Note: the PDK is modified. The flow below ran on ASAP7 with modified .lib files, in which the cells' delays, pin capacitances and power were randomly rescaled. The results are therefore not those of the original ASAP7. The other PDK files (.lef, .gds, wire RC) are unchanged.

[config.mk]
export PLATFORM = asap7
export DESIGN_NAME = instruction_fetch_unit_flat
export DESIGN_NICKNAME = d
export VERILOG_FILES = /design/src/rtl/instruction_fetch_unit_pkg.sv /design/src/rtl/instruction_fetch_unit_if.sv /design/src/rtl/instruction_fetch_unit_prefetch_fifo.sv /design/src/rtl/instruction_fetch_unit.sv /design/src/flat_wrapper.sv
export SDC_FILE = /design/constraint.sdc
export NUM_CORES = 1
export LEC_CHECK = 0
export ABC_AREA = 0
export BC_NLDM_LIB_FILES = /design/modified/asap7sc7p5t_AO_RVT_FF_nldm_211120.lib /design/modified/asap7sc7p5t_INVBUF_RVT_FF_nldm_220122.lib /design/modified/asap7sc7p5t_OA_RVT_FF_nldm_211120.lib /design/modified/asap7sc7p5t_SIMPLE_RVT_FF_nldm_211120.lib /design/modified/asap7sc7p5t_SEQ_RVT_FF_nldm_220123.lib
export BUFFER_PORTS_ARGS = -buffer_cell BUFx2_ASAP7_75t_R
export CORE_MARGIN = 2.5
export CORE_UTILIZATION = 42
export CORNER = BC
export CTS_BUF_LIST = BUFx2_ASAP7_75t_R BUFx4_ASAP7_75t_R BUFx8_ASAP7_75t_R
export DETAILED_ROUTE_END_ITERATION = 8
export SYNTH_ARGS = -nofsm -noshare
export SYNTH_HDL_FRONTEND = slang
export SYNTH_SLANG_ARGS = --single-unit
[constraint.sdc]
# times in ps, capacitances in fF
create_clock -name clk -period 770 [get_ports clk]
set_clock_uncertainty 5 [all_clocks]
set_input_delay 115.5 -clock clk [delete_from_list [all_inputs] [get_ports clk]]
set_output_delay 115.5 -clock clk [all_outputs]
set_load 0.5 [all_outputs]
[src/rtl/instruction_fetch_unit_pkg.sv]
// Shared definitions for the instruction fetch unit: bus widths, reset PC,
// fetch FSM encoding and the prefetch entry layout.
package instruction_fetch_unit_pkg;

  localparam int ADDR_W     = 16;
  localparam int DATA_W     = 16;
  localparam int FIFO_DEPTH = 4;

  localparam logic [ADDR_W-1:0] RESET_PC = 16'h0000;

  localparam logic [1:0] ST_REQ     = 2'd0;
  localparam logic [1:0] ST_WAIT    = 2'd1;
  localparam logic [1:0] ST_DISCARD = 2'd2;

  typedef struct packed {
    logic [ADDR_W-1:0] pc;
    logic [DATA_W-1:0] data;
  } fetch_entry_t;

  // Occupancy counter must be able to hold the value DEPTH itself.
  function automatic int level_width(input int depth);
    return $clog2(depth) + 1;
  endfunction

endpackage

[src/rtl/instruction_fetch_unit_if.sv]
// Bundles the instruction-memory and core-side handshakes of the fetch unit.
// master = fetch unit, slave = memory/core environment.
interface instruction_fetch_unit_if #(
  parameter int FIFO_DEPTH = instruction_fetch_unit_pkg::FIFO_DEPTH
);
  import instruction_fetch_unit_pkg::*;

  localparam int LEVEL_W = level_width(FIFO_DEPTH);

  logic              imem_req;
  logic [ADDR_W-1:0] imem_addr;
  logic              imem_gnt;
  logic              imem_rvalid;
  logic [DATA_W-1:0] imem_rdata;

  logic              redirect_valid;
  logic [ADDR_W-1:0] redirect_pc;

  logic               instr_valid;
  logic [DATA_W-1:0]  instruction;
  logic [ADDR_W-1:0]  instr_pc;
  logic               instr_ready;
  logic [LEVEL_W-1:0] fifo_level;

  modport master (
    output imem_req, imem_addr, instr_valid, instruction, instr_pc, fifo_level,
    input  imem_gnt, imem_rvalid, imem_rdata, redirect_valid, redirect_pc, instr_ready
  );

  modport slave (
    input  imem_req, imem_addr, instr_valid, instruction, instr_pc, fifo_level,
    output imem_gnt, imem_rvalid, imem_rdata, redirect_valid, redirect_pc, instr_ready
  );

endinterface

[src/rtl/instruction_fetch_unit_prefetch_fifo.sv]
// Synchronous prefetch FIFO of {pc, data} entries with flush and occupancy level.
// The head is read straight from storage registers, so it never depends on entry_i.
module prefetch_fifo
  import instruction_fetch_unit_pkg::*;
#(
  parameter int DEPTH = 4
) (
  input  logic                   clk,
  input  logic                   reset,
  input  logic                   push_i,
  input  fetch_entry_t           entry_i,
  input  logic                   pop_i,
  input  logic                   flush_i,
  output fetch_entry_t           head_o,
  output logic                   empty_o,
  output logic [$clog2(DEPTH):0] level_o
);

  localparam int PTR_W = $clog2(DEPTH);
  localparam int LVL_W = PTR_W + 1;

  fetch_entry_t     mem_q [DEPTH];
  logic [PTR_W-1:0] wr_ptr_q;
  logic [PTR_W-1:0] rd_ptr_q;
  logic [LVL_W-1:0] level_q;
  logic             full;
  logic             do_push;
  logic             do_pop;

  assign empty_o = (level_q == '0);
  assign full    = (level_q == LVL_W'(DEPTH));
  assign do_pop  = pop_i && !empty_o;
  // When full, a push is only accepted alongside a pop; it reuses the slot being vacated.
  assign do_push = push_i && (!full || do_pop);
  assign head_o  = mem_q[rd_ptr_q];
  assign level_o = level_q;

  always_ff @(posedge clk or posedge reset) begin
    if (reset) begin
      for (int i = 0; i < DEPTH; i++) begin
        mem_q[i] <= '0;
      end
      wr_ptr_q <= '0;
      rd_ptr_q <= '0;
      level_q  <= '0;
    end else if (flush_i) begin
      wr_ptr_q <= '0;
      rd_ptr_q <= '0;
      level_q  <= '0;
    end else begin
      if (do_push) begin
        mem_q[wr_ptr_q] <= entry_i;
        wr_ptr_q        <= wr_ptr_q + 1'b1;
      end
      if (do_pop) begin
        rd_ptr_q <= rd_ptr_q + 1'b1;
      end
      level_q <= level_q + LVL_W'(do_push) - LVL_W'(do_pop);
    end
  end

endmodule

[src/rtl/instruction_fetch_unit.sv]
// Fetch stage: owns the PC and the req/gnt/rvalid fetch FSM, issues reads under a
// credit limit and feeds the core from the prefetch FIFO; redirects flush and discard.
module instruction_fetch_unit #(
  parameter int FIFO_DEPTH = instruction_fetch_unit_pkg::FIFO_DEPTH,
  parameter logic [instruction_fetch_unit_pkg::ADDR_W-1:0] RESET_PC =
    instruction_fetch_unit_pkg::RESET_PC
) (
  input logic                      clk,
  input logic                      reset,
  instruction_fetch_unit_if.master bus
);
  import instruction_fetch_unit_pkg::*;

  localparam int LEVEL_W = level_width(FIFO_DEPTH);

  logic [1:0]         state_q;
  logic [1:0]         state_d;
  logic [ADDR_W-1:0]  pc_q;
  logic [ADDR_W-1:0]  pc_d;
  logic [ADDR_W-1:0]  req_pc_q;
  logic [ADDR_W-1:0]  req_pc_d;
  logic               credit;
  logic               req_raw;
  logic               granted;
  logic               push;
  logic               pop;
  logic               fifo_empty;
  logic [LEVEL_W-1:0] level;
  fetch_entry_t       push_entry;
  fetch_entry_t       head;

  // Anything not in REQ holds the single outstanding read, which already owns a FIFO slot.
  assign credit  = (int'(level) + int'(state_q != ST_REQ)) < FIFO_DEPTH;
  assign req_raw = (state_q == ST_REQ) && credit;
  assign granted = req_raw && bus.imem_gnt;

  assign bus.imem_req    = req_raw && !bus.redirect_valid && !reset;
  assign bus.imem_addr   = pc_q;
  assign bus.instr_valid = !fifo_empty && !bus.redirect_valid;
  assign bus.instruction = head.data;
  assign bus.instr_pc    = head.pc;
  assign bus.fifo_level  = level;

  assign pop        = bus.instr_valid && bus.instr_ready;
  assign push       = (state_q == ST_WAIT) && bus.imem_rvalid && !bus.redirect_valid;
  assign push_entry = '{pc: req_pc_q, data: bus.imem_rdata};

  always_comb begin
    state_d  = state_q;
    pc_d     = pc_q;
    req_pc_d = req_pc_q;
    case (state_q)
      ST_REQ: begin
        if (granted) begin
          if (bus.redirect_valid) begin
            state_d = ST_DISCARD;
          end else begin
            state_d  = ST_WAIT;
            pc_d     = pc_q + 1'b1;
            req_pc_d = pc_q;
          end
        end
      end
      ST_WAIT: begin
        if (bus.imem_rvalid) begin
          state_d = ST_REQ;
        end else if (bus.redirect_valid) begin
          state_d = ST_DISCARD;
        end
      end
      ST_DISCARD: begin
        if (bus.imem_rvalid) begin
          state_d = ST_REQ;
        end
      end
      default: state_d = ST_REQ;
    endcase
    if (bus.redirect_valid) begin
      pc_d = bus.redirect_pc;
    end
  end

  always_ff @(posedge clk or posedge reset) begin
    if (reset) begin
      state_q  <= ST_REQ;
      pc_q     <= RESET_PC;
      req_pc_q <= '0;
    end else begin
      state_q  <= state_d;
      pc_q     <= pc_d;
      req_pc_q <= req_pc_d;
    end
  end

  prefetch_fifo #(
    .DEPTH (FIFO_DEPTH)
  ) u_prefetch_fifo (
    .clk     (clk),
    .reset   (reset),
    .push_i  (push),
    .entry_i (push_entry),
    .pop_i   (pop),
    .flush_i (bus.redirect_valid),
    .head_o  (head),
    .empty_o (fifo_empty),
    .level_o (level)
  );

  a_rvalid_has_outstanding: assert property (
    @(posedge clk) disable iff (reset) bus.imem_rvalid |-> (state_q != ST_REQ)
  );

  a_req_held_until_gnt: assert property (
    @(posedge clk) disable iff (reset)
    (bus.imem_req && !bus.imem_gnt) |=>
      (bus.redirect_valid || (bus.imem_req && $stable(bus.imem_addr)))
  );

endmodule

[src/flat_wrapper.sv]
// flat-port wrapper written by rule: the top's interface ports become plain ports
module instruction_fetch_unit_flat import instruction_fetch_unit_pkg::*;
#(
  parameter int FIFO_DEPTH = instruction_fetch_unit_pkg::FIFO_DEPTH,
  parameter logic [instruction_fetch_unit_pkg::ADDR_W-1:0] RESET_PC =
    instruction_fetch_unit_pkg::RESET_PC
)
  (clk, reset, bus_imem_req, bus_imem_addr, bus_instr_valid, bus_instruction, bus_instr_pc, bus_fifo_level, bus_imem_gnt, bus_imem_rvalid, bus_imem_rdata, bus_redirect_valid, bus_redirect_pc, bus_instr_ready);
  instruction_fetch_unit_if #(.FIFO_DEPTH(FIFO_DEPTH)) bus_i ();
  input logic clk;
  input logic reset;
  output wire logic [$bits(bus_i.imem_req)-1:0] bus_imem_req;
  output wire logic [$bits(bus_i.imem_addr)-1:0] bus_imem_addr;
  output wire logic [$bits(bus_i.instr_valid)-1:0] bus_instr_valid;
  output wire logic [$bits(bus_i.instruction)-1:0] bus_instruction;
  output wire logic [$bits(bus_i.instr_pc)-1:0] bus_instr_pc;
  output wire logic [$bits(bus_i.fifo_level)-1:0] bus_fifo_level;
  input wire logic [$bits(bus_i.imem_gnt)-1:0] bus_imem_gnt;
  input wire logic [$bits(bus_i.imem_rvalid)-1:0] bus_imem_rvalid;
  input wire logic [$bits(bus_i.imem_rdata)-1:0] bus_imem_rdata;
  input wire logic [$bits(bus_i.redirect_valid)-1:0] bus_redirect_valid;
  input wire logic [$bits(bus_i.redirect_pc)-1:0] bus_redirect_pc;
  input wire logic [$bits(bus_i.instr_ready)-1:0] bus_instr_ready;
  assign bus_imem_req = bus_i.imem_req;
  assign bus_imem_addr = bus_i.imem_addr;
  assign bus_instr_valid = bus_i.instr_valid;
  assign bus_instruction = bus_i.instruction;
  assign bus_instr_pc = bus_i.instr_pc;
  assign bus_fifo_level = bus_i.fifo_level;
  assign bus_i.imem_gnt = bus_imem_gnt;
  assign bus_i.imem_rvalid = bus_imem_rvalid;
  assign bus_i.imem_rdata = bus_imem_rdata;
  assign bus_i.redirect_valid = bus_redirect_valid;
  assign bus_i.redirect_pc = bus_redirect_pc;
  assign bus_i.instr_ready = bus_instr_ready;
  instruction_fetch_unit #(.FIFO_DEPTH(FIFO_DEPTH), .RESET_PC(RESET_PC)) u_core (.clk(clk), .reset(reset), .bus(bus_i));
endmodule
[asap7_excerpts/config.mk]
# Excerpt of asap7/config.mk
# A value set with ?= is a default, which the design's own settings replace.
export DONT_USE_CELLS          = *x1p*_ASAP7* *xp*_ASAP7*
export DONT_USE_CELLS          += SDF* ICG*
export MIN_ROUTING_LAYER       ?= M2
export MIN_CLK_ROUTING_LAYER   ?= M4
export MAX_ROUTING_LAYER       ?= M7
[asap7_excerpts/tech.lef]
# Excerpt of asap7/lef/asap7_tech_1x_201209.lef
LAYER M1
  TYPE ROUTING ;
  DIRECTION VERTICAL ;
  PITCH 0.036 ;
  WIDTH 0.018 ;
END M1
LAYER M2
  TYPE ROUTING ;
  DIRECTION HORIZONTAL ;
  WIDTH 0.018 ;
  PITCH 0.045 0.036 ;
END M2
LAYER M3
  TYPE ROUTING ;
  DIRECTION VERTICAL ;
  PITCH 0.036 ;
  WIDTH 0.018 ;
END M3
LAYER M4
  TYPE ROUTING ;
  DIRECTION HORIZONTAL ;
  PITCH 0.048 ;
  WIDTH 0.024 ;
END M4
LAYER M5
  TYPE ROUTING ;
  DIRECTION VERTICAL ;
  PITCH 0.048 ;
  WIDTH 0.024 ;
END M5
LAYER M6
  TYPE ROUTING ;
  DIRECTION HORIZONTAL ;
  PITCH 0.064 ;
  WIDTH 0.032 ;
END M6
LAYER M7
  TYPE ROUTING ;
  DIRECTION VERTICAL ;
  PITCH 0.064 ;
  WIDTH 0.032 ;
  TYPE ROUTING ;
  DIRECTION VERTICAL ;
END M7
# Excerpt of asap7/lef/asap7sc7p5t_28_R_1x_220121a.lef
SITE asap7sc7p5t
  CLASS CORE ;
  SIZE 0.054 BY 0.270 ;
END asap7sc7p5t
[asap7_excerpts/setRC.tcl]
# Excerpt of asap7/setRC.tcl
# kohm/um and fF/um, for estimates until the routed wires are extracted.
set_layer_rc -layer M2 -resistance 4.62311E-02 -capacitance 1.84542E-01
set_layer_rc -layer M3 -resistance 3.63251E-02 -capacitance 1.53955E-01
set_layer_rc -layer M4 -resistance 2.03083E-02 -capacitance 1.89434E-01
set_layer_rc -layer M5 -resistance 1.93005E-02 -capacitance 1.71593E-01
set_layer_rc -layer M6 -resistance 1.18619E-02 -capacitance 1.76146E-01
set_layer_rc -layer M7 -resistance 1.25311E-02 -capacitance 1.47030E-01
set_wire_rc -signal -resistance 3.23151E-02 -capacitance 1.73323E-01
set_wire_rc -clock -resistance 5.13971E-02 -capacitance 1.44549E-01
[asap7_excerpts/modified/cells.lib]
/* Modified .lib (not the original ASAP7 values) */
/* Excerpt of the modified library that the flow read. Cells: for some kinds of gate, the type with
   the most total area after synthesis of run 1. Some cells of the worst setup path after layout of
   run 1 are included. Some of that path's arcs have their delay table, with only the index points
   near the path's slews and loads. The other tables are samples, cut to their first index points.
   All files have the units and conditions of the first. Everything else is left out. */
/* /design/modified/asap7sc7p5t_AO_RVT_FF_nldm_211120.lib (modified) */
library (asap7sc7p5t_AO_RVT_FF_nldm_211120) {
  delay_model : table_lookup;
  capacitive_load_unit (1,ff);
  leakage_power_unit : "1pW";
  time_unit : "1ps";
  voltage_unit : "1V";
  nom_voltage : 0.77;
  lu_table_template (delay_template_7x7_x1) {
    variable_1 : input_net_transition;
    variable_2 : total_output_net_capacitance;
  }
  cell (AO211x2_ASAP7_75t_R) {
    area : 0.23328;
    pin (Y) {
      direction : output;
      function : "(A1 * A2) + (B) + (C)";
      max_capacitance : 92.16;
      timing () {
        related_pin : "A1";
        timing_sense : positive_unate;
        timing_type : combinational;
        cell_rise (delay_template_7x7_x1) {
          index_1 ("40, 80");
          index_2 ("11.52, 23.04");
          values ( \
            "34.1756, 45.7668", \
            "39.8503, 51.5485" \
          );
        }
      }
    }
    pin (A1) {
      direction : input;
      capacitance : 1.15889;
    }
    pin (A2) {
      direction : input;
      capacitance : 1.09815;
    }
    pin (B) {
      direction : input;
      capacitance : 1.04839;
    }
    pin (C) {
      direction : input;
      capacitance : 1.09512;
    }
  }
  cell (AO21x1_ASAP7_75t_R) {
    area : 0.08748;
    leakage_power () {
      value : 68.0725;
    }
    pin (Y) {
      direction : output;
      function : "(A1 * A2) + (B)";
      max_capacitance : 46.08;
    }
    pin (A1) {
      direction : input;
      capacitance : 0.719209;
    }
    pin (A2) {
      direction : input;
      capacitance : 0.735641;
    }
    pin (B) {
      direction : input;
      capacitance : 0.735977;
    }
  }
}
/* /design/modified/asap7sc7p5t_INVBUF_RVT_FF_nldm_220122.lib (modified) */
library (asap7sc7p5t_INVBUF_RVT_FF_nldm_211120) {
  lu_table_template (delay_template_7x7_x1) {
    variable_1 : input_net_transition;
    variable_2 : total_output_net_capacitance;
  }
  cell (BUFx2_ASAP7_75t_R) {
    area : 0.0729;
    leakage_power () {
      value : 133.947;
    }
    pin (Y) {
      direction : output;
      function : "A";
      max_capacitance : 92.16;
      timing () {
        related_pin : "A";
        timing_sense : positive_unate;
        timing_type : combinational;
        cell_fall (delay_template_7x7_x1) {
          index_1 ("5, 10");
          index_2 ("23.04, 46.08");
          values ( \
            "31.0609, 51.9525", \
            "32.3269, 53.2115" \
          );
        }
      }
    }
    pin (A) {
      direction : input;
      capacitance : 0.732843;
    }
  }
  cell (INVx1_ASAP7_75t_R) {
    area : 0.04374;
    leakage_power () {
      value : 52.5121;
    }
    pin (Y) {
      direction : output;
      function : "!A";
      max_capacitance : 46.08;
    }
    pin (A) {
      direction : input;
      capacitance : 0.929854;
    }
  }
  cell (INVx4_ASAP7_75t_R) {
    area : 0.08748;
    pin (Y) {
      direction : output;
      function : "!A";
      max_capacitance : 184.32;
      timing () {
        related_pin : "A";
        timing_sense : negative_unate;
        timing_type : combinational;
        cell_rise (delay_template_7x7_x1) {
          index_1 ("80, 160");
          index_2 ("23.04, 46.08");
          values ( \
            "39.4063, 57.4157", \
            "53.0598, 77.3935" \
          );
        }
      }
    }
    pin (A) {
      direction : input;
      capacitance : 3.52689;
    }
  }
}
/* /design/modified/asap7sc7p5t_OA_RVT_FF_nldm_211120.lib (modified) */
library (asap7sc7p5t_OA_RVT_FF_nldm_211120) {
  lu_table_template (delay_template_7x7_x1) {
    variable_1 : input_net_transition;
    variable_2 : total_output_net_capacitance;
  }
  power_lut_template (power_template_7x7_x1) {
    variable_1 : input_transition_time;
    variable_2 : total_output_net_capacitance;
  }
  cell (OA21x2_ASAP7_75t_R) {
    area : 0.10206;
    leakage_power () {
      value : 175.222;
    }
    pin (Y) {
      direction : output;
      function : "(A1 * B) + (A2 * B)";
      max_capacitance : 92.16;
      timing () {
        related_pin : "A2";
        timing_sense : positive_unate;
        timing_type : combinational;
        cell_rise (delay_template_7x7_x1) {
          index_1 ("160, 320");
          index_2 ("1.44, 2.88");
          values ( \
            "31.3936, 34.0388", \
            "38.1769, 41.1425" \
          );
        }
      }
      internal_power () {
        related_pin : "B";
        when : "(!A1 * A2)";
        rise_power (power_template_7x7_x1) {
          index_1 ("5, 10, 20");
          index_2 ("1.44, 2.88, 5.76");
          values ( \
            "0.13266, 0.138799, 0.14564", \
            "0.129055, 0.134787, 0.141992", \
            "0.126149, 0.130251, 0.132778" \
          );
        }
      }
    }
    pin (A1) {
      direction : input;
      capacitance : 0.698743;
    }
    pin (A2) {
      direction : input;
      capacitance : 0.732794;
    }
    pin (B) {
      direction : input;
      capacitance : 0.719043;
    }
  }
}
/* /design/modified/asap7sc7p5t_SIMPLE_RVT_FF_nldm_211120.lib (modified) */
library (asap7sc7p5t_SIMPLE_RVT_FF_nldm_250407) {
  lu_table_template (delay_template_7x7) {
    variable_1 : input_net_transition;
    variable_2 : total_output_net_capacitance;
  }
  power_lut_template (power_template_7x7) {
    variable_1 : input_transition_time;
    variable_2 : total_output_net_capacitance;
  }
  cell (AND4x1_ASAP7_75t_R) {
    area : 0.10206;
    cell_leakage_power : 79.1037;
    leakage_power () {
      value : 79.1037;
    }
    pin (Y) {
      direction : output;
      function : "(A * B * C * D)";
      max_capacitance : 46.08;
    }
    pin (A) {
      direction : input;
      capacitance : 0.703621;
    }
    pin (B) {
      direction : input;
      capacitance : 0.656829;
    }
    pin (C) {
      direction : input;
      capacitance : 0.654959;
    }
    pin (D) {
      direction : input;
      capacitance : 0.67416;
    }
  }
  cell (AND5x1_ASAP7_75t_R) {
    area : 0.11664;
    pin (Y) {
      direction : output;
      function : "(A * B * C * D * E)";
      max_capacitance : 368.64;
      timing () {
        related_pin : "E";
        timing_sense : positive_unate;
        timing_type : combinational;
        cell_rise (delay_template_7x7) {
          index_1 ("20, 40, 80, 160");
          index_2 ("23.04, 46.08, 92.16");
          values ( \
            "99.523, 165.367, 296.889", \
            "101.216, 167.059, 298.614", \
            "103.598, 169.46, 300.981", \
            "106.555, 172.642, 304.132" \
          );
        }
      }
    }
    pin (A) {
      direction : input;
      capacitance : 0.605386;
    }
    pin (B) {
      direction : input;
      capacitance : 0.557512;
    }
    pin (C) {
      direction : input;
      capacitance : 0.556;
    }
    pin (D) {
      direction : input;
      capacitance : 0.555655;
    }
    pin (E) {
      direction : input;
      capacitance : 0.599633;
    }
  }
  cell (FAx1_ASAP7_75t_R) {
    area : 0.20412;
    cell_leakage_power : 130.887;
    leakage_power () {
      value : 130.887;
    }
    pin (CON) {
      direction : output;
      function : "(!A * !B) + (!A * !CI) + (!B * !CI)";
      max_capacitance : 46.08;
      timing () {
        related_pin : "A";
        timing_sense : negative_unate;
        timing_type : combinational;
        cell_rise (delay_template_7x7) {
          index_1 ("5, 10");
          index_2 ("0.72, 1.44");
          values ( \
            "15.0293, 19.0738", \
            "16.4784, 20.5365" \
          );
        }
      }
    }
    pin (SN) {
      direction : output;
      function : "(A * B * !CI) + (A * !B * CI) + (!A * B * CI) + (!A * !B * !CI)";
      max_capacitance : 46.08;
    }
    pin (A) {
      direction : input;
      capacitance : 2.14544;
    }
    pin (B) {
      direction : input;
      capacitance : 2.35408;
    }
    pin (CI) {
      direction : input;
      capacitance : 1.73385;
    }
  }
  cell (NAND2x1_ASAP7_75t_R) {
    area : 0.08748;
    cell_leakage_power : 69.3717;
    leakage_power () {
      value : 69.3717;
    }
    pin (Y) {
      direction : output;
      function : "(!A) + (!B)";
      max_capacitance : 46.08;
      timing () {
        related_pin : "A";
        timing_sense : negative_unate;
        timing_type : combinational;
        cell_rise (delay_template_7x7) {
          index_1 ("5, 10, 20");
          index_2 ("0.72, 1.44");
          values ( \
            "7.98759, 10.0499", \
            "9.6758, 11.7504", \
            "12.6631, 15.1316" \
          );
        }
      }
    }
    pin (A) {
      direction : input;
      capacitance : 1.28399;
    }
    pin (B) {
      direction : input;
      capacitance : 1.28585;
    }
  }
  cell (NOR2x1_ASAP7_75t_R) {
    area : 0.08748;
    cell_leakage_power : 56.4237;
    leakage_power () {
      value : 56.4237;
    }
    pin (Y) {
      direction : output;
      function : "(!A * !B)";
      max_capacitance : 46.08;
      timing () {
        related_pin : "A";
        timing_sense : negative_unate;
        timing_type : combinational;
        cell_rise (delay_template_7x7) {
          index_1 ("5, 10");
          index_2 ("0.72, 1.44");
          values ( \
            "8.03138, 10.2675", \
            "9.47399, 11.7814" \
          );
        }
      }
    }
    pin (A) {
      direction : input;
      capacitance : 1.02407;
    }
    pin (B) {
      direction : input;
      capacitance : 1.03794;
    }
  }
  cell (OR4x1_ASAP7_75t_R) {
    area : 0.10206;
    cell_leakage_power : 73.7533;
    leakage_power () {
      value : 73.7533;
    }
    pin (Y) {
      direction : output;
      function : "(A) + (B) + (C) + (D)";
      max_capacitance : 46.08;
      timing () {
        related_pin : "A";
        timing_sense : positive_unate;
        timing_type : combinational;
        cell_rise (delay_template_7x7) {
          index_1 ("5, 10, 20");
          index_2 ("0.72, 1.44, 2.88");
          values ( \
            "9.96841, 12.0266, 15.8866", \
            "11.3927, 13.4534, 17.3247", \
            "13.3561, 15.4579, 19.3621" \
          );
        }
      }
      internal_power () {
        related_pin : "D";
        rise_power (power_template_7x7) {
          index_1 ("5, 10");
          index_2 ("0.72, 1.44, 2.88");
          values ( \
            "0.181127, 0.187024, 0.192409", \
            "0.179558, 0.185553, 0.19051" \
          );
        }
      }
    }
    pin (A) {
      direction : input;
      capacitance : 0.788316;
    }
    pin (B) {
      direction : input;
      capacitance : 0.736374;
    }
    pin (C) {
      direction : input;
      capacitance : 0.734801;
    }
    pin (D) {
      direction : input;
      capacitance : 0.756532;
    }
  }
  cell (TIEHIx1_ASAP7_75t_R) {
    area : 0.04374;
    cell_leakage_power : 1.20214;
    leakage_power () {
      value : 1.20214;
    }
    pin (H) {
      direction : output;
      function : "1";
    }
  }
  cell (XNOR2x2_ASAP7_75t_R) {
    area : 0.16038;
    cell_leakage_power : 138.929;
    leakage_power () {
      value : 138.929;
    }
    pin (Y) {
      direction : output;
      function : "(A * B) + (!A * !B)";
      max_capacitance : 92.16;
      timing () {
        related_pin : "A";
        timing_sense : non_unate;
        timing_type : combinational;
        cell_rise (delay_template_7x7) {
          index_1 ("5, 10, 20");
          index_2 ("1.44, 2.88, 5.76");
          values ( \
            "19.4912, 21.6225, 25.4491", \
            "20.5773, 22.7137, 26.5364", \
            "22.4781, 24.6118, 28.4444" \
          );
        }
      }
    }
    pin (A) {
      direction : input;
      capacitance : 1.34198;
    }
    pin (B) {
      direction : input;
      capacitance : 1.25778;
    }
  }
}
/* /design/modified/asap7sc7p5t_SEQ_RVT_FF_nldm_220123.lib (modified) */
library (asap7sc7p5t_SEQ_RVT_FF_nldm_220123) {
  lu_table_template (delay_template_7x7) {
    variable_1 : input_net_transition;
    variable_2 : total_output_net_capacitance;
  }
  power_lut_template (passive_power_template_7x1) {
    variable_1 : input_transition_time;
  }
  cell (DFFASRHQNx1_ASAP7_75t_R) {
    area : 0.37908;
    leakage_power () {
      value : 274.566;
    }
    pin (QN) {
      direction : output;
      function : "IQN";
      max_capacitance : 46.08;
      timing () {
        related_pin : "CLK";
        timing_sense : non_unate;
        timing_type : rising_edge;
        cell_rise (delay_template_7x7) {
          index_1 ("5, 10, 20");
          index_2 ("0.72, 1.44");
          values ( \
            "39.53, 43.3091", \
            "41.1511, 44.9411", \
            "44.0485, 47.8388" \
          );
        }
      }
    }
    pin (CLK) {
      direction : input;
      capacitance : 0.613845;
      internal_power () {
        when : "(!D * !RESETN * !SETN * !QN)";
        rise_power (passive_power_template_7x1) {
          index_1 ("5, 10");
          values ( \
            "0.204045, 0.201093" \
          );
        }
      }
    }
    pin (D) {
      direction : input;
      capacitance : 0.760583;
    }
    pin (RESETN) {
      direction : input;
      capacitance : 0.979549;
    }
    pin (SETN) {
      direction : input;
      capacitance : 1.42064;
    }
    ff (IQN,IQNN) {
      clear : "!SETN";
      clocked_on : "CLK";
      next_state : "!D";
      preset : "!RESETN";
    }
  }
}
The following results are with the modified .lib, not the original.
== Cells and area after synthesis of run 1, for the excerpt's cell types ==
{| class="wikitable"
|+ Cells by type
! cell type !! number !! total area (µm²)
|-
| DFFASRHQNx1 || 169 || 64.065
|-
| OA21x2 || 143 || 14.595
|-
| OR4x1 || 119 || 12.145
|-
| INVx1 || 159 || 6.955
|-
| AO21x1 || 77 || 6.736
|-
| BUFx2 || 67 || 4.884
|-
| NAND2x1 || 51 || 4.461
|-
| AND4x1 || 23 || 2.347
|-
| NOR2x1 || 23 || 2.012
|-
| AND5x1 || 7 || 0.816
|-
| XNOR2x2 || 3 || 0.481
|-
| AO211x2 || 1 || 0.233
|-
| FAx1 || 1 || 0.204
|-
| INVx4 || 1 || 0.087
|-
| TIEHIx1 || 1 || 0.044
|-
| other types (17) || 144 || 16.038
|-
| total || 989 || 136.104
|}

== Slew, load and delay along the final worst setup path of run 1 ==
With extracted wires. A load is pins plus wire; the timer also models wire resistance, so a delay can differ from the table's value at that load.

* Path kind: in2reg
* Input arrival: 115.5 ps

{| class="wikitable"
|+ Arc by arc
! cell type !! arc !! edge in and out !! input wire delay (ps) !! slew at the input (ps) !! fanout !! output load (fF) !! arc delay (ps) !! arrival at the output (ps)
|-
| BUFx2 || A->Y || fall->fall || 0.1 || 0.3 || 35 || 36.38 || 38.6 || 154.2
|-
| INVx4 || A->Y || fall->rise || 8.0 || 83.1 || 36 || 30.38 || 44.4 || 206.7
|-
| AO211x2 || A1->Y || rise->rise || 4.0 || 64.9 || 22 || 18.12 || 41.6 || 252.2
|-
| AND5x1 || E->Y || rise->rise || 3.0 || 49.1 || 33 || 36.37 || 135.4 || 390.6
|-
| OA21x2 || A2->Y || rise->rise || 11.0 || 257.2 || 1 || 0.81 || 34.3 || 435.8
|}

* Data arrival time: 435.8 ps
* Required time: 796.7 ps
* Path slack: 360.8 ps

The following results are with the modified .lib, not the original.
==> results.json, run 1 <==
{
  "cts-hold-fix-buffers": 0,
  "cts_tree": "done",
  "cpPeakStageDelay_ps": 135,
  "slew_violations": 0,
  "first_global_vias": 8680,
  "grt_overflow": 0,
  "grt_pass1_wl_um": 4940,
  "place_hpwl_um": 1980,
  "routed_wirelength_um": 3260,
  "outcome": "finished clean",
  "finalSetupTns_ps": 0,
  "clk_latency_ps": 50,
  "wl_m2_um": 1310,
  "max_cap_violations": 0,
  "core_area_um2": 315,
  "fin_util_pct": 48.1,
  "power_uw": 941,
  "wl_m4_um": 341,
  "finalCriticalPeriod_ps": 409,
  "worst_slack_ps": 361,
  "ctsResizeCount": 0,
  "synth_cell_types": 32,
  "slowest_stage": "AND5x1",
  "power_density_mw_per_mm2": 6210,
  "yosysWarnings": 1,
  "first_pass_iters": 4,
  "endpoint_kind": "flip-flop",
  "synthArstFlopShare_pct": 100,
  "first_iter_violations": 373,
  "path_class": "primary input to flip-flop",
  "vias_per_cell": 7.52,
  "slew_headroom_pct": 6.27,
  "clockBufferDepth": 2,
  "wl_m3_um": 1540,
  "clkSlewWorstSetupHoldPaths_ps": 12,
  "ys_ff_latch": 169,
  "start_util_pct": 43.3,
  "drive_above_1_share_pct": 27.4,
  "cts_num_sinks": 169,
  "finalHoldWorstSlack_ps": 37.7,
  "cts_buffers": 17,
  "track_usage_pct": 7.20,
  "vias": 9965,
  "netlist_area_um2": 136,
  "path_max_fanout": 36,
  "fill_cells": 1776,
  "ff2ff_setup_slack_ps": 409,
  "worst_pin_slew_ps": 300,
  "hold_path_class": "flip-flop to flip-flop",
  "final-setup-viol-count": 0,
  "grt_max_degree": 120,
  "min_period_over_period_pct": 53.1,
  "peakVddDrop_mv": 2.27,
  "diodes": 0,
  "preCtsSetupSlack_ps": 322,
  "cp.arrival_ps": 436,
  "root_buffer": "BUFx4",
  "port_buffers": 90,
  "hold_viol_final": 0,
  "die_y_um": 23.0,
  "ioPinCount": 91,
  "cts_setup_buffers": 0,
  "syn_inst": 989,
  "synthFlopType": "DFFASRHQNx1",
  "p_leak_nw": 95.8,
  "rsz0062_at_grt": "no",
  "startpoint_type": "primary input",
  "finalWeightedCongestion": 0.535,
  "synth_area_per_cell_um2": 0.138,
  "syn2layout_area_growth_pct": 11.3,
  "path_cells": "BUFx2, INVx4, AO211x2, AND5x1, OA21x2",
  "htree_levels": 4,
  "die_area_um2": 529,
  "fp-row-count": 65,
  "fin_nets": 1222,
  "cp.required_ps": 797,
  "chipWidth_um": 23.0,
  "ys_seq_area_share_pct": 47.1,
  "fmaxAchievable_ghz": 2.44,
  "highest_layer": "M5",
  "drc": 0,
  "detail_route.wl_per_cell_um": 2.46,
  "final_antenna_net_count": 0
}
==> final timing paths <==
kind / from / cells after the start / to
worst max-delay path: bus_redirect_valid / 5 / u_core.u_prefetch_fifo.mem_q[4]
worst min-delay path: u_core.u_prefetch_fifo.mem_q[115] / 1 / u_core.u_prefetch_fifo.mem_q[115]
worst max register to register: u_core.state_q[0] / 4 / u_core.u_prefetch_fifo.mem_q[4]
worst min register to register: u_core.u_prefetch_fifo.mem_q[115] / 1 / u_core.u_prefetch_fifo.mem_q[115]
max in group asynchronous: reset / 3 / u_core.u_prefetch_fifo.mem_q[20]
min in group asynchronous: reset / 2 / u_core.u_prefetch_fifo.level_o[1]
==> worst max-delay path, delay by kind of cell <==
kind / cells / cell delay [ps]
and+or+nand+nor: 1 / 135
buffers and inverters: 2 / 83
AOI/OAI and AO/OA: 2 / 76
==> layout make-up <==
cell class	count	area (µm²)	share of cell area, %
sequential	169	64.1	42.3
multi-input combinational	570	57.9	38.2
tie	169	7.39	4.88
timing repair buffer	96	7.32	4.83
inverter	160	7.07	4.67
tap	130	3.79	2.50
clock buffer	20	3.12	2.06
clock inverter	12	0.860	0.568
==> per-layer routing <==
metal | vias to the layer above | track usage, %
M5 | 0 | 1.37
M1 | 3659 | -
M6 | 0 | 0
M4 | 66 | 2.47
M3 | 614 | 13.6
M2 | 5626 | 17.7
M7 | - | 0
==> synthesized netlist by cell type, types with 17 or more instances <==
| cell | number | area [µm²] |
|---|---|---|
| AO21x1 | 77 | 6.74 |
| NAND2x1 | 51 | 4.46 |
| OA211x2 | 39 | 4.55 |
| BUFx3 | 17 | 1.49 |
| BUFx2 | 67 | 4.88 |
| AND4x1 | 23 | 2.35 |
| NOR2x1 | 23 | 2.01 |
| INVx1 | 159 | 6.95 |
| OA21x2 | 143 | 14.6 |
| OR4x1 | 119 | 12.1 |
| AOI21x1 | 22 | 2.57 |
| OR3x1 | 19 | 1.66 |
| DFFASRHQNx1 | 169 | 64.1 |
==> cells in the final DEF, fill, tap and decap left out, types with 5 or more instances in the layout <==
cell type	count
DFFASRHQNx1	169
TIEHIx1	169
INVx1	158
OA21x2	143
OR4x1	119
BUFx2	93
AO21x1	77
NAND2x1	51
OA211x2	39
NOR2x1	23
AND4x1	23
AOI21x1	22
OR3x1	18
BUFx8	16
AND3x1	10
AND5x1	7
AO32x1	7
AO221x1	6
INVx3	6
AND2x2	5
==> kinds of logic after synthesis <==
group | share of synthesized area, %
and+or+nand+nor | 19.1
buffers and inverters | 10.4
AOI/OAI and AO/OA | 22.9
other | 0.0321
DFF | 47.1
adders and majority gates | 0.150
xor gates and xnor gates | 0.354
==> through the flow <==
| step | cells | instance area [µm²] |
|---|---|---|
| 2_1_floorplan | 1157 | 143 |
| 3_3_place_gp | 1294 | 148 |
| 3_5_place_dp | 1294 | 148 |
| 4_1_cts | 1326 | 151 |
| 5_1_grt | 1326 | 151 |
| 6_report | 1326 | 151 |
==> registers in the layout, summed over array words and instances (netlist names) <==
register	flops
u_core.state_q	2
u_core.req_pc_q	16
u_core.u_prefetch_fifo.wr_ptr_q	2
u_core.bus.imem_addr	16
u_core.u_prefetch_fifo.rd_ptr_q	2
u_core.u_prefetch_fifo.mem_q	128
u_core.u_prefetch_fifo.level_o	3
==> report_power, final <==
group	switching (mW)	total, mW	internal, mW
sequential	0.0637	0.286	0.222
clock	0.148	0.207	0.0596
combinational	0.292	0.448	0.155
total	0.504	0.941	0.437
Power figures use the tool's default switching activity.
==> run 2: changes to the inputs <==
clock period = 330 ps   (was 770 ps; I/O delays follow)
The following results are with the modified .lib, not the original.
==> run 2 against run 1 <==
The flow now finishes with violations (max-slew violations, negative setup slack). Non-clock buffer count increased by 17. Clock-buffer cell count increased by 4. Final cell count increased by 1.3%. Utilization increased by 0.60 points. Critical path depth unchanged. Sequential power increased by 130%. Largest cell class unchanged.
==> results.json, run 2 (synthesized netlist as in run 1, its figures left out) <==
{
  "outcome": "finished, violations left",
  "violations": "max-slew violations, negative setup slack",
  "drc": 0,
  "finalCriticalPeriod_ps": 342,
  "core_area_um2": 315,
  "finalHoldWorstSlack_ps": 4.48,
  "cts_num_sinks": 169,
  "clk_latency_ps": 50,
  "cp.required_ps": 368,
  "routed_wirelength_um": 3230,
  "start_util_pct": 43.3,
  "cts_tree": "done",
  "peakVddDrop_mv": 4.98,
  "first_iter_violations": 297,
  "chipWidth_um": 23.0,
  "max_cap_violations": 0,
  "clkSlewWorstSetupHoldPaths_ps": 14,
  "min_from": "bus_redirect_pc[0]",
  "rsz0062_at_grt": "no",
  "fp-row-count": 65,
  "regArea_um2": 64.1,
  "die_y_um": 23.0,
  "track_usage_pct": 7.25,
  "ctsResizeCount": 0,
  "worst_pin_slew_ps": 384,
  "final_cell_mix": "169 x DFFASRHQNx1, 169 x TIEHIx1, 158 x INVx1",
  "dp_cells": 1310,
  "place_hpwl_um": 1990,
  "grt_overflow": 0,
  "port_buffers": 90,
  "detail_route.wl_per_cell_um": 2.41,
  "vias_per_cell": 7.57,
  "worst_slack_ps": -12.0,
  "hold_viol_final": 0,
  "clockBufferDepth": 2,
  "multiInputGateArea_um2": 57.9,
  "first_global_vias": 8991,
  "drive_above_1_share_pct": 28.4,
  "hold_path_class": "primary input to flip-flop",
  "top_register": "u_core.u_prefetch_fifo.mem_q",
  "crit_start": "u_core.u_prefetch_fifo.level_o[1]",
  "finalWeightedCongestion": 0.524,
  "fill_cells": 1776,
  "finalSetupTns_ps": -227,
  "power_density_mw_per_mm2": 14200,
  "startpoint_type": "flip-flop",
  "grt_max_degree": 117,
  "grt_pass1_wl_um": 5000,
  "htree_levels": 4,
  "final_antenna_net_count": 0,
  "ioPinCount": 91,
  "wl_m4_um": 325,
  "final-setup-viol-count": 48,
  "cts_buffers": 17,
  "fin_util_pct": 48.7,
  "fin_nets": 1239,
  "vias": 10200,
  "largest_reg_flops": 128,
  "min_period_over_period_pct": 104,
  "slew_headroom_pct": -20.1,
  "r2r_start": "u_core.u_prefetch_fifo.level_o[1]",
  "fmaxAchievable_ghz": 2.92,
  "syn2layout_area_growth_pct": 12.7,
  "path_max_fanout": 115,
  "wl_m2_um": 1310,
  "p_leak_nw": 99.8,
  "wl_m3_um": 1530,
  "die_area_um2": 529,
  "endpoint_kind": "flip-flop",
  "diodes": 0,
  "slew_violations": 68,
  "root_buffer": "BUFx4",
  "cp.arrival_ps": 380,
  "path_class": "flip-flop to flip-flop",
  "first_pass_iters": 4,
  "fin_cells": 1343
}
[run 2: cell count changes in the layout (fill, tap and decap cells not counted)]
cell    before  now
BUFx2       93   97
BUFx24       0    1
BUFx3        2   17
BUFx8       16   17
INVx3        6    4
INVx4        4    2
[run 2: final cells by class]
class | count | area share (%)
multi-input combinational | 570 | 37.7
clock buffer | 24 | 2.29
timing repair buffer | 113 | 5.96
clock inverter | 8 | 0.342
tie | 169 | 4.82
tap | 130 | 2.47
sequential | 169 | 41.8
inverter | 160 | 4.62
[run 2: metal layers]
layer,share of wire (%),vias to the layer above,global-route usage (%)
M2,41,5791,17.7
M7,0,-,0
M6,0.093,0,0
M5,1.9,2,1.38
M4,10,73,2.45
M3,47,603,13.8
M1,-,3693,-
[run 2: critical path, cell delays in order (launching register included)]
cell	delay [ps]
DFFASRHQNx1	66
NAND2x1	28
AOI211x1	16
BUFx6f	19
OR4x1	63
OA21x2	14
[run 2: power breakdown]
part | total, mW | internal, mW | switching, mW | leakage (nW)
clock network | 0.475 | 0.147 | 0.328 | 5.03
registers | 0.669 | 0.519 | 0.150 | 26.3
logic | 1.04 | 0.366 | 0.674 | 68.4
total | 2.18 | 1.03 | 1.15 | 99.8
[run 2: worst paths after layout]
check / endpoint / slack [ps] / cells after the start
setup / recovery: u_core.u_prefetch_fifo.mem_q[94] / -12 / 5
hold / removal: u_core.bus.imem_addr[0] / 4 / 2
max in group asynchronous: u_core.u_prefetch_fifo.mem_q[66] / 208 / 4
setup reg to reg: u_core.u_prefetch_fifo.mem_q[94] / -12 / 5
hold reg to reg: u_core.u_prefetch_fifo.mem_q[114] / 38 / 1
min in group asynchronous: u_core.state_q[0] / 6 / 3
[run 2: repair_timing]
| item | in CTS | in global routing |
|---|---|---|
| hold endpoints to repair | 6 | 0 |
| setup buffers | 0 | 0 |
| hold buffers | 1 | 0 |
[run 2: through the flow]
step	instance area (µm²)	total power, mW	worst slack [ps]
floorplan	143	1.50	36.2
global placement	149	1.72	64.3
detailed placement	149	1.72	64.0
CTS	153	2.20	46.6
global route	153	2.30	4.75
finish	153	2.18	-12.0
==> run 3: changes to the inputs <==
HOLD_SLACK_MARGIN = 8.0   (was unset)
PLACE_DENSITY_LB_ADDON = 0.12   (was unset)
The following results are with the modified .lib, not the original.
==> run 3 against run 2 <==
The flow finishes with violations (max-slew violations). Power is 1.2% higher. Clock-buffer cell count down 3. Design area grew 0.88%. First-iteration DRC count is 12% lower. Largest cell class unchanged. Largest power group unchanged.
==> results.json, run 3 (synthesized netlist as in run 1, its figures left out) <==
{
  "slew_headroom_pct": -7.40,
  "track_usage_pct": 7.36,
  "rsz0062_at_grt": "no",
  "worst_slack_ps": 5.36,
  "finalCriticalPeriod_ps": 325,
  "wl_m3_um": 1510,
  "first_global_vias": 8912,
  "cp.arrival_ps": 363,
  "cts_buffers": 17,
  "min_period_over_period_pct": 98.4,
  "vias": 10200,
  "startpoint_type": "flip-flop",
  "hold_path_class": "primary input to flip-flop",
  "worst_pin_slew_ps": 344,
  "core_area_um2": 315,
  "final_cell_mix": "169 x DFFASRHQNx1, 169 x TIEHIx1, 158 x INVx1",
  "grt_overflow": 0,
  "grt_max_degree": 118,
  "ctsResizeCount": 0,
  "cts_tree": "done",
  "first_pass_iters": 4,
  "grt_pass1_wl_um": 5050,
  "detail_route.wl_per_cell_um": 2.40,
  "peakVddDrop_mv": 5.28,
  "clockBufferDepth": 2,
  "cp.required_ps": 369,
  "htree_levels": 4,
  "start_util_pct": 43.3,
  "max_cap_violations": 0,
  "vias_per_cell": 7.47,
  "finalSetupTns_ps": 0,
  "largest_reg_flops": 128,
  "routed_wirelength_um": 3270,
  "chipWidth_um": 23.0,
  "drc": 0,
  "path_class": "flip-flop to flip-flop",
  "wl_m2_um": 1390,
  "clkSlewWorstSetupHoldPaths_ps": 15,
  "clk_latency_ps": 50,
  "fp-row-count": 65,
  "fin_nets": 1257,
  "ioPinCount": 91,
  "diodes": 0,
  "final_antenna_net_count": 0,
  "fmaxAchievable_ghz": 3.08,
  "power_density_mw_per_mm2": 14300,
  "syn2layout_area_growth_pct": 13.7,
  "die_area_um2": 529,
  "fill_cells": 1731,
  "slew_violations": 38,
  "cts_num_sinks": 169,
  "die_y_um": 23.0,
  "path_max_fanout": 117,
  "drive_above_1_share_pct": 29.5,
  "place_hpwl_um": 2100,
  "hold_viol_final": 0,
  "port_buffers": 90,
  "finalWeightedCongestion": 0.533,
  "p_leak_nw": 101,
  "preCtsSetupSlack_ps": 62.4,
  "final-setup-viol-count": 0,
  "first_iter_violations": 262,
  "root_buffer": "BUFx4",
  "top_register": "u_core.u_prefetch_fifo.mem_q",
  "violations": "max-slew violations",
  "endpoint_kind": "flip-flop",
  "outcome": "finished, violations left",
  "wl_m4_um": 292
}
-- run 3: worst paths after layout --
path                                                   start  slack, ps                           endpoint  cells past startpoint
setup / recovery                           u_core.state_q[1]          5   u_core.u_prefetch_fifo.mem_q[86]                      5
hold / removal                            bus_redirect_pc[0]         12            u_core.bus.imem_addr[0]                      3
setup reg to reg                           u_core.state_q[1]          5   u_core.u_prefetch_fifo.mem_q[86]                      5
hold reg to reg            u_core.u_prefetch_fifo.mem_q[112]         38  u_core.u_prefetch_fifo.mem_q[112]                      1
max in group asynchronous                              reset        204    u_core.u_prefetch_fifo.mem_q[0]                      5
min in group asynchronous                              reset         15   u_core.u_prefetch_fifo.mem_q[75]                      4
-- run 3: where the power goes --
| group | internal (mW) | switching (mW) | leakage [nW] |
|---|---|---|---|
| combinational | 0.364 | 0.677 | 69.4 |
| sequential | 0.518 | 0.153 | 26.3 |
| clock | 0.151 | 0.346 | 5.34 |
| total | 1.03 | 1.18 | 101 |
-- run 3: layer usage --
layer | vias to the layer above | global-route usage [%]
M4 | 65 | 2.39
M1 | 3729 | -
M3 | 537 | 13.5
M6 | 0 | 0
M7 | - | 0
M2 | 5839 | 18.5
M5 | 2 | 1.64
-- run 3: critical path: stages (launching register included) --
cell	delay (ps)
DFFASRHQNx1	59
INVx1	13
OR3x2	30
BUFx6f	19
OR4x1	67
OA21x2	14
-- run 3: stage by stage --
| step | utilization [%] | cell area [µm²] | power, mW | hold WS [ps] | std cells |
|---|---|---|---|---|---|
| after global routing | 49.2 | 155 | 2.32 | 9.47 | 1361 |
| after global placement | 47.5 | 149 | 1.72 | 37.6 | 1314 |
| final | 49.2 | 155 | 2.21 | 11.7 | 1361 |
| after detailed placement | 47.5 | 149 | 1.73 | 38.3 | 1314 |
| after CTS | 49.2 | 155 | 2.23 | 10.2 | 1361 |
| after floorplan | - | 143 | 1.50 | 36.2 | 1157 |
-- run 3: what timing repair did --
| action | 4_1_cts | 5_1_grt |
|---|---|---|
| hold buffers | 15 | 0 |
| hold endpoints to repair | 35 | 0 |
| setup buffers | 0 | 0 |
-- run 3: cell type report --
| class | instances | area, µm² | area share, % |
|---|---|---|---|
| flip-flops and latches | 169 | 64.1 | 41.4 |
| multi-input cells | 570 | 57.9 | 37.4 |
| repair buffers | 131 | 10.3 | 6.68 |
| tie cells | 169 | 7.39 | 4.78 |
| inverters | 160 | 7.09 | 4.58 |
| well taps | 130 | 3.79 | 2.45 |
| clock buffers | 21 | 3.40 | 2.20 |
| clock inverters | 11 | 0.802 | 0.518 |
